`src/rtl/fe_fetch_pkg.sv`:
```
// fe_fetch_pkg: shared widths, NOP encoding and fetch FSM states for the fetch stage
// Contents:
//   ADDR_W / INSTR_W   address and instruction widths
//   INSTR_NOP          canonical bubble instruction (addi x0, x0, 0)
//   FE_STATE_W         width of the fetch FSM state
//   fe_state_t         FE_RUN (requesting), FE_HOLD (buffer full), FE_FLUSH (stale request outstanding)
//   word_align()       clears the two byte-offset bits of an address
package fe_fetch_pkg;
    localparam int ADDR_W = 32;
    localparam int INSTR_W = 32;
    localparam logic [INSTR_W-1:0] INSTR_NOP = 32'h00000013;
    localparam int FE_STATE_W = 2;
    typedef enum logic [FE_STATE_W-1:0] {
        FE_RUN   = 2'd0,
        FE_HOLD  = 2'd1,
        FE_FLUSH = 2'd2
    } fe_state_t;
    function automatic logic [ADDR_W-1:0] word_align(input logic [ADDR_W-1:0] a);
        return a & ~(ADDR_W'(3));
    endfunction
endpackage

```
`src/rtl/fe_hold_buf.sv`:
```
// fe_hold_buf: one-entry {pc, instr} holding register for fetches that complete under stall
// Ports:
//   clk, clr        clock, synchronous active-high reset (empties the entry)
//   load            capture in_pc/in_instr and mark full
//   drain           entry consumed, mark empty
//   flush           discard the entry (redirect)
//   in_pc, in_instr entry to capture
//   full            entry holds a fetched instruction
//   pc, instr       stored entry
module fe_hold_buf
    import fe_fetch_pkg::*;
(
    input  logic               clk,
    input  logic               clr,
    input  logic               load,
    input  logic               drain,
    input  logic               flush,
    input  logic [ADDR_W-1:0]  in_pc,
    input  logic [INSTR_W-1:0] in_instr,
    output logic               full,
    output logic [ADDR_W-1:0]  pc,
    output logic [INSTR_W-1:0] instr
);
    always_ff @(posedge clk) begin
        if (clr) begin
            full  <= 1'b0;
            pc    <= '0;
            instr <= INSTR_NOP;
        end else if (flush) begin
            full <= 1'b0;
        end else if (load) begin
            full  <= 1'b1;
            pc    <= in_pc;
            instr <= in_instr;
        end else if (drain) begin
            full <= 1'b0;
        end
    end
endmodule

```
`src/rtl/fe_fetch.sv`:
```
// fe_fetch: b-risc instruction fetch stage with req/ack imem port, stall buffer and branch redirect
// Parameters:
//   RESET_PC  PC loaded by clr
//   PC_INC    sequential PC increment in bytes
// Ports:
//   clk, clr                      clock, synchronous active-high reset
//   stall                         hold o_pc/o_instr/o_valid
//   i_branch_en, i_branch_target  redirect request and address (bits [1:0] ignored)
//   o_imem_req, o_imem_addr       fetch request and address
//   i_imem_ack, i_imem_data       fetch completion and instruction
//   o_pc, o_instr, o_valid        registered instruction to id (NOP when not valid)
// Optional macro FE_PERF_CNT_EN adds o_fetch_cnt / o_bubble_cnt (unstalled valid / bubble cycles).
module fe_fetch
    import fe_fetch_pkg::*;
#(
    parameter logic [ADDR_W-1:0] RESET_PC = '0,
    parameter logic [ADDR_W-1:0] PC_INC   = ADDR_W'(4)
) (
    input  logic               clk,
    input  logic               clr,
    input  logic               stall,
    input  logic               i_branch_en,
    input  logic [ADDR_W-1:0]  i_branch_target,
    output logic               o_imem_req,
    output logic [ADDR_W-1:0]  o_imem_addr,
    input  logic               i_imem_ack,
    input  logic [INSTR_W-1:0] i_imem_data,
    output logic [ADDR_W-1:0]  o_pc,
    output logic [INSTR_W-1:0] o_instr,
    output logic               o_valid
`ifdef FE_PERF_CNT_EN
    ,
    output logic [31:0]        o_fetch_cnt,
    output logic [31:0]        o_bubble_cnt
`endif
);
    fe_state_t          state;
    logic [ADDR_W-1:0]  pc;
    logic [ADDR_W-1:0]  saved;
    logic [ADDR_W-1:0]  target;
    logic               ack;
    logic               buf_full;
    logic [ADDR_W-1:0]  buf_pc;
    logic [INSTR_W-1:0] buf_instr;
    logic               buf_load;
    logic               buf_drain;
    // Request is gated by clr directly so it is low throughout reset and rises
    // in the very first cycle clr is low.
    assign o_imem_req  = !clr && state != FE_HOLD;
    assign o_imem_addr = pc;
    // Acks arriving with no request outstanding are ignored.
    assign ack         = i_imem_ack && o_imem_req;
    assign target      = word_align(i_branch_target);
    assign buf_load    = !i_branch_en && state == FE_RUN && ack && stall;
    assign buf_drain   = !i_branch_en && state == FE_HOLD && !stall;
    fe_hold_buf u_buf (
        .clk      (clk),
        .clr      (clr),
        .load     (buf_load),
        .drain    (buf_drain),
        .flush    (i_branch_en),
        .in_pc    (pc),
        .in_instr (i_imem_data),
        .full     (buf_full),
        .pc       (buf_pc),
        .instr    (buf_instr)
    );
    always_ff @(posedge clk) begin
        if (clr) begin
            state   <= FE_RUN;
            pc      <= RESET_PC;
            saved   <= RESET_PC;
            o_pc    <= RESET_PC;
            o_instr <= INSTR_NOP;
            o_valid <= 1'b0;
        end else if (i_branch_en) begin
            o_instr <= INSTR_NOP;
            o_valid <= 1'b0;
            // A request still in flight must complete before the target can be
            // issued; otherwise redirect immediately.
            if (state == FE_HOLD || ack) begin
                pc    <= target;
                state <= FE_RUN;
            end else begin
                saved <= target;
                state <= FE_FLUSH;
            end
        end else begin
            unique case (state)
                FE_RUN: begin
                    if (ack) begin
                        pc <= pc + PC_INC;
                        if (stall) begin
                            state <= FE_HOLD;
                        end else begin
                            o_pc    <= pc;
                            o_instr <= i_imem_data;
                            o_valid <= 1'b1;
                        end
                    end else if (!stall) begin
                        o_instr <= INSTR_NOP;
                        o_valid <= 1'b0;
                    end
                end
                FE_HOLD: begin
                    if (!stall) begin
                        o_pc    <= buf_pc;
                        o_instr <= buf_instr;
                        o_valid <= buf_full;
                        state   <= FE_RUN;
                    end
                end
                FE_FLUSH: begin
                    if (ack) begin
                        pc    <= saved;
                        state <= FE_RUN;
                    end
                end
                default: state <= FE_RUN;
            endcase
        end
    end
`ifdef FE_PERF_CNT_EN
    always_ff @(posedge clk) begin
        if (clr) begin
            o_fetch_cnt  <= '0;
            o_bubble_cnt <= '0;
        end else if (!stall) begin
            o_fetch_cnt  <= o_fetch_cnt + 32'(o_valid);
            o_bubble_cnt <= o_bubble_cnt + 32'(!o_valid);
        end
    end
`endif
endmodule

```
`config.mk`:
```
export PLATFORM = ihp-sg13g2
export DESIGN_NAME = fe_fetch
export DESIGN_NICKNAME = d
export VERILOG_FILES = /design/src/rtl/fe_fetch_pkg.sv /design/src/rtl/fe_hold_buf.sv /design/src/rtl/fe_fetch.sv
export SDC_FILE = /design/constraint.sdc
export NUM_CORES = 1
export LEC_CHECK = 0
export BUFFER_PORTS_ARGS = -buffer_cell sg13g2_buf_4
export CAP_MARGIN = 40
export CELL_PAD_IN_SITES_DETAIL_PLACEMENT = 2
export CELL_PAD_IN_SITES_GLOBAL_PLACEMENT = 2
export CORE_MARGIN = 20
export CORE_UTILIZATION = 39
export DETAILED_ROUTE_END_ITERATION = 7
export HOLD_SLACK_MARGIN = 0.03
export PLACE_DENSITY = 0.89
export SKIP_CTS_REPAIR_TIMING = 1
export SLEW_MARGIN = 10
export SYNTH_ARGS = -nofsm -noshare
export SYNTH_HDL_FRONTEND = slang
export SYNTH_HIERARCHICAL = 1
export SYNTH_SLANG_ARGS = --single-unit
export TNS_END_PERCENT = 30
```
`constraint.sdc`:
```
create_clock -name clk -period 1.8 [get_ports clk]
set_input_delay 0.27 -clock clk [delete_from_list [all_inputs] [get_ports clk]]
set_output_delay 0.27 -clock clk [all_outputs]
set_load 0.1 [all_outputs]
```
==> impl_metrics.yaml, run 1 <==
synthesis:
  synth_area_leaders: "dfrbpq_1, mux2_1, nor2b_1"
  synth.top_cell.area_share_pct: 49.0
  synth_comb_area_leader: "simple AND/OR/NAND/NOR gates"
  synth_common_cells: "dfrbpq_1, nor2b_1, nor2_1"
  netlist_area_um2: 19200
  synth_top_area_cell: "dfrbpq_1"
  yosys.area_share.simple_pct: 22.8
  syn_area_per_cell_um2: 16.7
  ys_ff_latch: 192
  synth.yosys.seq_area_share_pct: 49.0
  yosys_warnings: 4
  synth.area.mux_share_pct: 8.89
  synth_cells: 1153
  yosys.area_share.xor_xnor_pct: 0.302
  synth_compound_area_share_pct: 11.2
  synth_flop_cell: "dfrbpq_1"
  yosysMostFrequentCell: "dfrbpq_1"
  ys_types: 37
sta:
  drv_fanout: 1
  min_period_over_period_pct: 95.6
  finalClockSkew_ns: 0.00967
  drv_slew: 0
  rsz0062_at_grt: "no"
  tightest_slew_ns: 0.436
  fmax_ghz: 0.581
  fin_ws_ns: 0.0793
  slew_headroom_pct: 82.6
  setup_violations: 0
  hold_viol_final: 0
  holdWs_ns: 0.0735
  post-route-min-period_ns: 1.72
die:
  tap_cells: 0
  die_area_um2: 68600
  start_util_pct: 40.3
  die_h_um: 262
  rows: 57
  io_pins: 167
  dieWidth_um: 262
  core_um2: 47700
critical_path:
  crit_required_ns: 2.05
  cp_max_fo: 8
  arrival_ns: 1.98
  start_kind: "input pin"
  path_class: "in2reg"
  endpoint_kind: "flop"
global_route:
  grt_pass1_vias: 10700
  overflow: 0
  track_usage_pct: 10.6
  grt.metal2_usage_pct: 27.5
  antenna_found_initial: 0
  grt_pass1_wl_mm: 83.5
  grt_use_metal3_pct: 16.0
  grt_busiest_layer: "Metal2"
  grt_max_degree: 17
  metal4_usage_pct: 0.0315
power_and_ir_drop:
  p_total_uw: 11300
  powerDensity_nw_per_um2: 462
  peakVddDrop_mv: 10.4
  p_leak_uw: 1.57
detailed_routing:
  avgViaCountPerCell: 6.10
  routedWlPerCell_um: 34.1
  via_count: 9868
  antenna_left: 0
  firstDrtPassIters: 5
  wirelength_mm: 55.2
  drcViolationCount: 0
  drt-initial-drc-count: 571
cells_and_area:
  fin_nets: 1689
  area_delta_synth_final_pct: 27.3
  design_area_um2: 24400
  drive_gt1_share_pct: 14.1
  antenna_cells: 0
clock_tree:
  clkLatencyLatePin_ns: 0.38
  cts_tree: "done"
  cts_root_buffer: "buf_8"
  cts_num_sinks: 192
  cts_max_path_buffers: 3
  cts_buffers: 49
  htreeDepth: 5
  cts.reportedPaths.clkPinSlew_ns: 0.04
place:
  hpwl_mm: 38.9
  io_buffers: 162
  place_area_um2: 22900
  post-place-ws_ns: 0.155
  gp_congestion: 0.502
flow_run:
  maxCapViolations: 0
min_path:
  min-delay-path-class: "in2reg"
status:
  status: "finished, violations left"
  violations: "fanout limit"
cell usage in the layout, fill, tap and decap left out, types with 15 or more instances in the layout:
master,Yosys,layout
nor2b_1,134,133
nand4_1,15,15
mux2_1,93,93
nand3_1,20,20
nor3_1,76,76
buf_16,6,16
dfrbpq_1,192,192
tiehi,2,192
o21ai_1,48,48
a21oi_1,93,93
nand2_1,102,102
nor2_1,121,121
buf_1,53,159
buf_8,9,34
a221oi_1,43,43
buf_4,11,164
inv_1,28,28
layout make-up:
class / instances / area (µm²)
fillers: 3004 / 23200
flip-flops and latches: 192 / 9410
multi-input cells: 820 / 8310
repair buffers: 333 / 3650
clock buffers: 49 / 1500
tie cells: 196 / 1420
inverters: 28 / 152
sequential cells by signal, indices dropped and copies added (netlist names):
register     count
o_imem_addr     30
o_instr         32
o_pc            32
o_valid          1
saved           30
state            2
u_buf/full       1
u_buf/instr     32
u_buf/pc        32
critical path, cell delays in order:
cell and delay [ns]:
dlygate4sd3_1 0.37, buf_4 0.11, nand2b_1 0.13, nor4_1 0.26, nor2b_2 0.25, buf_2 0.19
buf_2 0.19, mux2_1 0.21
kinds of logic after synthesis:
logic type,after synthesis
multiplexers,94
XOR/XNOR,4
buffers and inverters,138
flip-flops,192
other,3
AO/OA/AOI/OAI,206
AND/OR/NAND/NOR,516
per-layer routing:
layer   wire (µm)  share of wire (%)
Metal5          0                  0
Metal4       1060                1.9
Metal3      23500                 43
Metal2      30600                 56
final timing paths:
check | startpoint | cells past startpoint | slack, ns | endpoint
setup / recovery | i_imem_ack | 8 | 0.08 | u_buf/instr[19]
hold / removal | i_branch_target[17] | 3 | 0.07 | saved[17]
setup reg to reg | o_imem_addr[17] | 6 | 0.13 | o_imem_addr[18]
hold reg to reg | saved[24] | 2 | 0.30 | saved[24]
per-stage QoR:
stage                     setup TNS [ns]  instances  util [%]
after floorplan                        0       1346         -
after global placement                 0       1568      48.1
after detailed placement               0       1568      48.1
after CTS                         -0.137       1617      51.2
after global routing                   0       1618      51.3
final                                  0       1618      51.3
report_power, final:
group	internal [µW]	switching, µW
clock	2640	1430
combinational	380	824
sequential	5930	82.8
Power figures use the tool's default switching activity.
==> run 2, diff against run 1 <==
Settings changed: CTS_CLUSTER_DIAMETER from default to 100, PLACE_DENSITY 0.89 to default, PLACE_DENSITY_LB_ADDON from default to 0.25.
==> run 2 against run 1 <==
  * The run still ends with fanout limit unresolved
  * Count of clock-buffer cells in the layout unchanged
  * Hold slack got worse by 0.0043 ns
  * Register-to-register slack about the same
  * Largest power group unchanged
  * Clock power about the same
==> impl_metrics.yaml, run 2 (synthesis gave the netlist of run 1 again) <==
status:
  status: "finished, violations left"
  violations: "fanout limit"
die:
  io_pins: 167
  rows: 57
  die_h_um: 262
  core_um2: 47700
  start_util_pct: 40.3
  die_area_um2: 68600
  tap_cells: 0
  dieWidth_um: 262
detailed_routing:
  drt-initial-drc-count: 373
  via_count: 9208
  drcViolationCount: 0
  avgViaCountPerCell: 5.71
  antenna_left: 0
  wirelength_mm: 49.7
  routedWlPerCell_um: 30.8
  firstDrtPassIters: 5
sta:
  finalClockSkew_ns: 0.00819
  rsz0062_at_grt: "no"
  slew_headroom_pct: 73.2
  min_period_over_period_pct: 92.8
  drv_fanout: 1
  setup_violations: 0
  fmax_ghz: 0.598
  tns_ns: 0
  hold_viol_final: 0
  drv_slew: 0
  tightest_slew_ns: 0.673
  post-route-min-period_ns: 1.67
power_and_ir_drop:
  powerDensity_nw_per_um2: 459
  peakVddDrop_mv: 6.36
  comb_power_share_pct: 10.6
  netSwitchingFraction_pct: 20.2
  p_sw_uw: 2270
  p_leak_uw: 1.56
  seqPwrFrac_pct: 53.5
  power_frac_clock_pct: 36.0
  p_int_uw: 8960
place:
  io_buffers: 162
  gp_congestion: 0.505
  hpwl_mm: 38.5
cells_and_area:
  drive_gt1_share_pct: 14.8
  area_delta_synth_final_pct: 27.6
  finish.utilization_pct: 51.4
  final_cell_mix: "dfrbpq_1, tiehi, buf_4"
  fin_nets: 1685
  nFillCells: 3016
  antenna_cells: 0
clock_tree:
  cts_max_path_buffers: 3
  cts_root_buffer: "buf_8"
  cts_num_sinks: 192
  htreeDepth: 5
  cts_tree: "done"
  clkLatencyLatePin_ns: 0.38
  cts_buffers: 49
  cts.reportedPaths.clkPinSlew_ns: 0.03
global_route:
  antenna_found_initial: 0
  overflow: 0
  grt_max_degree: 17
  track_usage_pct: 9.53
  grt_pass1_vias: 10400
  grt_pass1_wl_mm: 76.2
critical_path:
  path_class: "reg2reg"
  reg2reg_from: "state[0]"
  start_kind: "flop"
  arrival_ns: 1.89
  timing.rr.end: "o_imem_addr[2]"
  critPathLaunch: "state[0]"
  crit_required_ns: 2.02
  reg2reg_depth: 5
  regToRegSetupSlack_ns: 0.13
  cp_max_fo: 8
  endpoint_kind: "flop"
  crit_end: "o_imem_addr[2]"
min_path:
  hold_depth: 3
  min-delay-path-class: "in2reg"
flow_run:
  maxCapViolations: 0
==> run 2: cell count changes in the layout (fill, tap and decap cells not counted), sizes merged <==
cell | previous run | this run
buf | 381 | 377
==> run 2: per-stage QoR <==
step / cells / hold slack (ns) / worst slack (ns) / total power, µW / area (µm²)
finish: 1614 / 0.0692 / 0.129 / 11200 / 24500
floorplan: 1346 / 0.276 / 0.116 / 6830 / 20600
detailed placement: 1564 / 0.293 / 0.177 / 7230 / 23000
global route: 1614 / 0.0359 / 0.0198 / 11600 / 24500
global placement: 1564 / 0.284 / 0.208 / 7200 / 23000
CTS: 1613 / 0.00397 / 0.0451 / 11300 / 24500
==> run 2: worst max-delay path, cell delays in order, from the launching register on <==
cell and delay (ns):
dfrbpq_1 0.24, nor2b_1 0.11, o21ai_1 0.54, buf_1 0.29, a21oi_1 0.12, a221oi_1 0.21
==> run 2: power by group through the flow <==
stage,registers (µW),logic (µW),clock network [µW]
2_1_floorplan,6330,500,0
3_3_place_gp,6050,1150,0
3_5_place_dp,6060,1180,0
4_1_cts,6010,1190,4070
5_1_grt,6010,1290,4270
6_report,6010,1190,4040
==> run 2: worst min path at each step <==
stage	from	to	slack, ns
CTS	i_imem_ack	state[1]	0.004
global route	i_branch_target[3]	saved[3]	0.04
detailed placement	saved[11]	saved[11]	0.29
floorplan	saved[16]	saved[16]	0.28
finish	i_branch_target[11]	saved[11]	0.07
global placement	saved[16]	saved[16]	0.28
==> run 2: cell type report <==
cell class                 count  area, µm²  area share, %
clock buffer                  49       1500           6.14
tie                          196       1420           5.81
timing repair buffer         329       3700           15.1
sequential                   192       9410           38.4
multi-input combinational    820       8310           33.9
inverter                      28        152          0.622
==> run 2: per-layer routing <==
layer	track usage [%]	up-vias	routed length, µm
Metal5	0	-	7
Metal4	0.0629	2	797
Metal3	15.6	129	22400
Metal2	23.3	4227	26500
Metal1	-	4850	-
==> run 3, diff against run 2 <==
Settings changed: MAX_ROUTING_LAYER from default to Metal4.
==> run 3 against run 2 <==
  * The flow still finishes with violations (fanout limit)
  * Utilization is 0.40 points higher
  * Cell count is 0.74% higher
  * Combinational power hardly changed
  * Design area is 0.79% higher
  * Die area stayed put
  * Routed wire length is 0.70% higher
  * Critical endpoint unchanged
  * First-iteration DRC count is 3.2% lower
  * Critical path depth is 2 higher
  * Global-route usage is 3.7 points higher
==> impl_metrics.yaml, run 3 (synthesis gave the netlist of run 1 again) <==
status:
  status: "finished, violations left"
  violations: "fanout limit"
global_route:
  track_usage_pct: 13.2
  grt_pass1_wl_mm: 76.4
  grt_max_degree: 17
  grt_pass1_vias: 10400
  overflow: 0
  antenna_found_initial: 0
detailed_routing:
  via_count: 9273
  avgViaCountPerCell: 5.70
  drt-initial-drc-count: 361
  drcViolationCount: 0
  firstDrtPassIters: 5
  antenna_left: 0
  wirelength_mm: 50.1
  routedWlPerCell_um: 30.8
cells_and_area:
  register_area_um2: 9410
  antenna_cells: 0
  fin_nets: 1697
  finish.utilization_pct: 51.8
  multiInputGateArea_um2: 8320
  drive_gt1_share_pct: 14.9
  final_cell_mix: "dfrbpq_1, tiehi, buf_4"
  nFillCells: 3000
  area_delta_synth_final_pct: 28.6
power_and_ir_drop:
  peakVddDrop_mv: 6.43
  powerDensity_nw_per_um2: 456
  p_total_uw: 11200
  p_leak_uw: 1.55
sta:
  rsz0062_at_grt: "yes"
  fmax_ghz: 0.569
  drv_fanout: 1
  min_period_over_period_pct: 97.6
  post-route-min-period_ns: 1.76
  finalClockSkew_ns: 0.0261
  hold_viol_final: 0
  slew_headroom_pct: 72.9
  setup_violations: 0
  tightest_slew_ns: 0.679
  drv_slew: 0
critical_path:
  critPathBufInv: 3
  endpoint_kind: "flop"
  arrival_ns: 1.99
  reg2reg_from: "state[1]"
  path_class: "in2reg"
  crit_required_ns: 2.03
  critPathLaunch: "i_imem_ack"
  critical-path-top-delay-family: "compound AO/OA/AOI/OAI gates"
  slowest_stage: "o21ai_1"
  path_cells: "dlygate4sd3_1 > buf_4 > nor2b_1 > o21ai_1 > buf_1 > a21oi_1 > a221oi_1"
  cp_max_fo: 8
  slowest_delay_ns: 0.54
  start_kind: "input pin"
min_path:
  min-delay-start: "i_branch_target[11]"
  min-delay-path-class: "in2reg"
place:
  io_buffers: 162
  hpwl_mm: 38.5
  gp_congestion: 0.624
flow_run:
  maxCapViolations: 0
clock_tree:
  cts_buffers: 49
  htreeDepth: 5
  cts_tree: "done"
  cts_max_path_buffers: 3
  clkLatencyLatePin_ns: 0.39
  cts_root_buffer: "buf_8"
  cts_num_sinks: 192
  cts.reportedPaths.clkPinSlew_ns: 0.03
die:
  dieWidth_um: 262
  tap_cells: 0
  die_area_um2: 68600
  start_util_pct: 40.3
  io_pins: 167
  die_h_um: 262
  rows: 57
  core_um2: 47700
==> run 3: final timing paths <==
path | end | slack, ns | cells after the start
worst max-delay path | o_imem_addr[2] | 0.04 | 7
worst min-delay path | saved[11] | 0.08 | 3
worst max register to register | o_imem_addr[2] | 0.13 | 5
worst min register to register | o_pc[1] | 0.30 | 2
==> run 3: layout make-up <==
type,count,area share (%)
tie,196,5.76
timing repair buffer,341,15.7
inverter,28,0.617
multi-input combinational,820,33.7
sequential,192,38.1
clock buffer,49,6.09
==> run 3: routing by layer <==
| metal | share of wire [%] | global-route usage [%] | wire (µm) |
|---|---|---|---|
| Metal2 | 53 | 23.3 | 26700 |
| Metal3 | 45 | 15.6 | 22500 |
| Metal4 | 1.6 | 0.0629 | 808 |
| Metal5 | 0 | - | 0 |
==> run 3: tightest hold or removal path: stages <==
cell	delay (ns)
buf_4	0.06
nand2_1	0.03
a21oi_1	0.05
==> run 3: stage by stage <==
stage	cells	worst slack (ns)	TNS, ns	hold WS [ns]	cell area, µm²
final	1626	0.0438	0	0.0756	24700
after global routing	1626	-0.000675	-0.000675	0.0324	24700
after CTS	1613	0.0451	0	0.00397	24500
after detailed placement	1564	0.177	0	0.293	23000
after global placement	1564	0.208	0	0.284	23000
after floorplan	1346	0.116	0	0.276	20600
==> run 3: power breakdown <==
part | switching (µW) | internal, µW
logic | 807 | 401
clock network | 1390 | 2640
registers | 75.0 | 5930
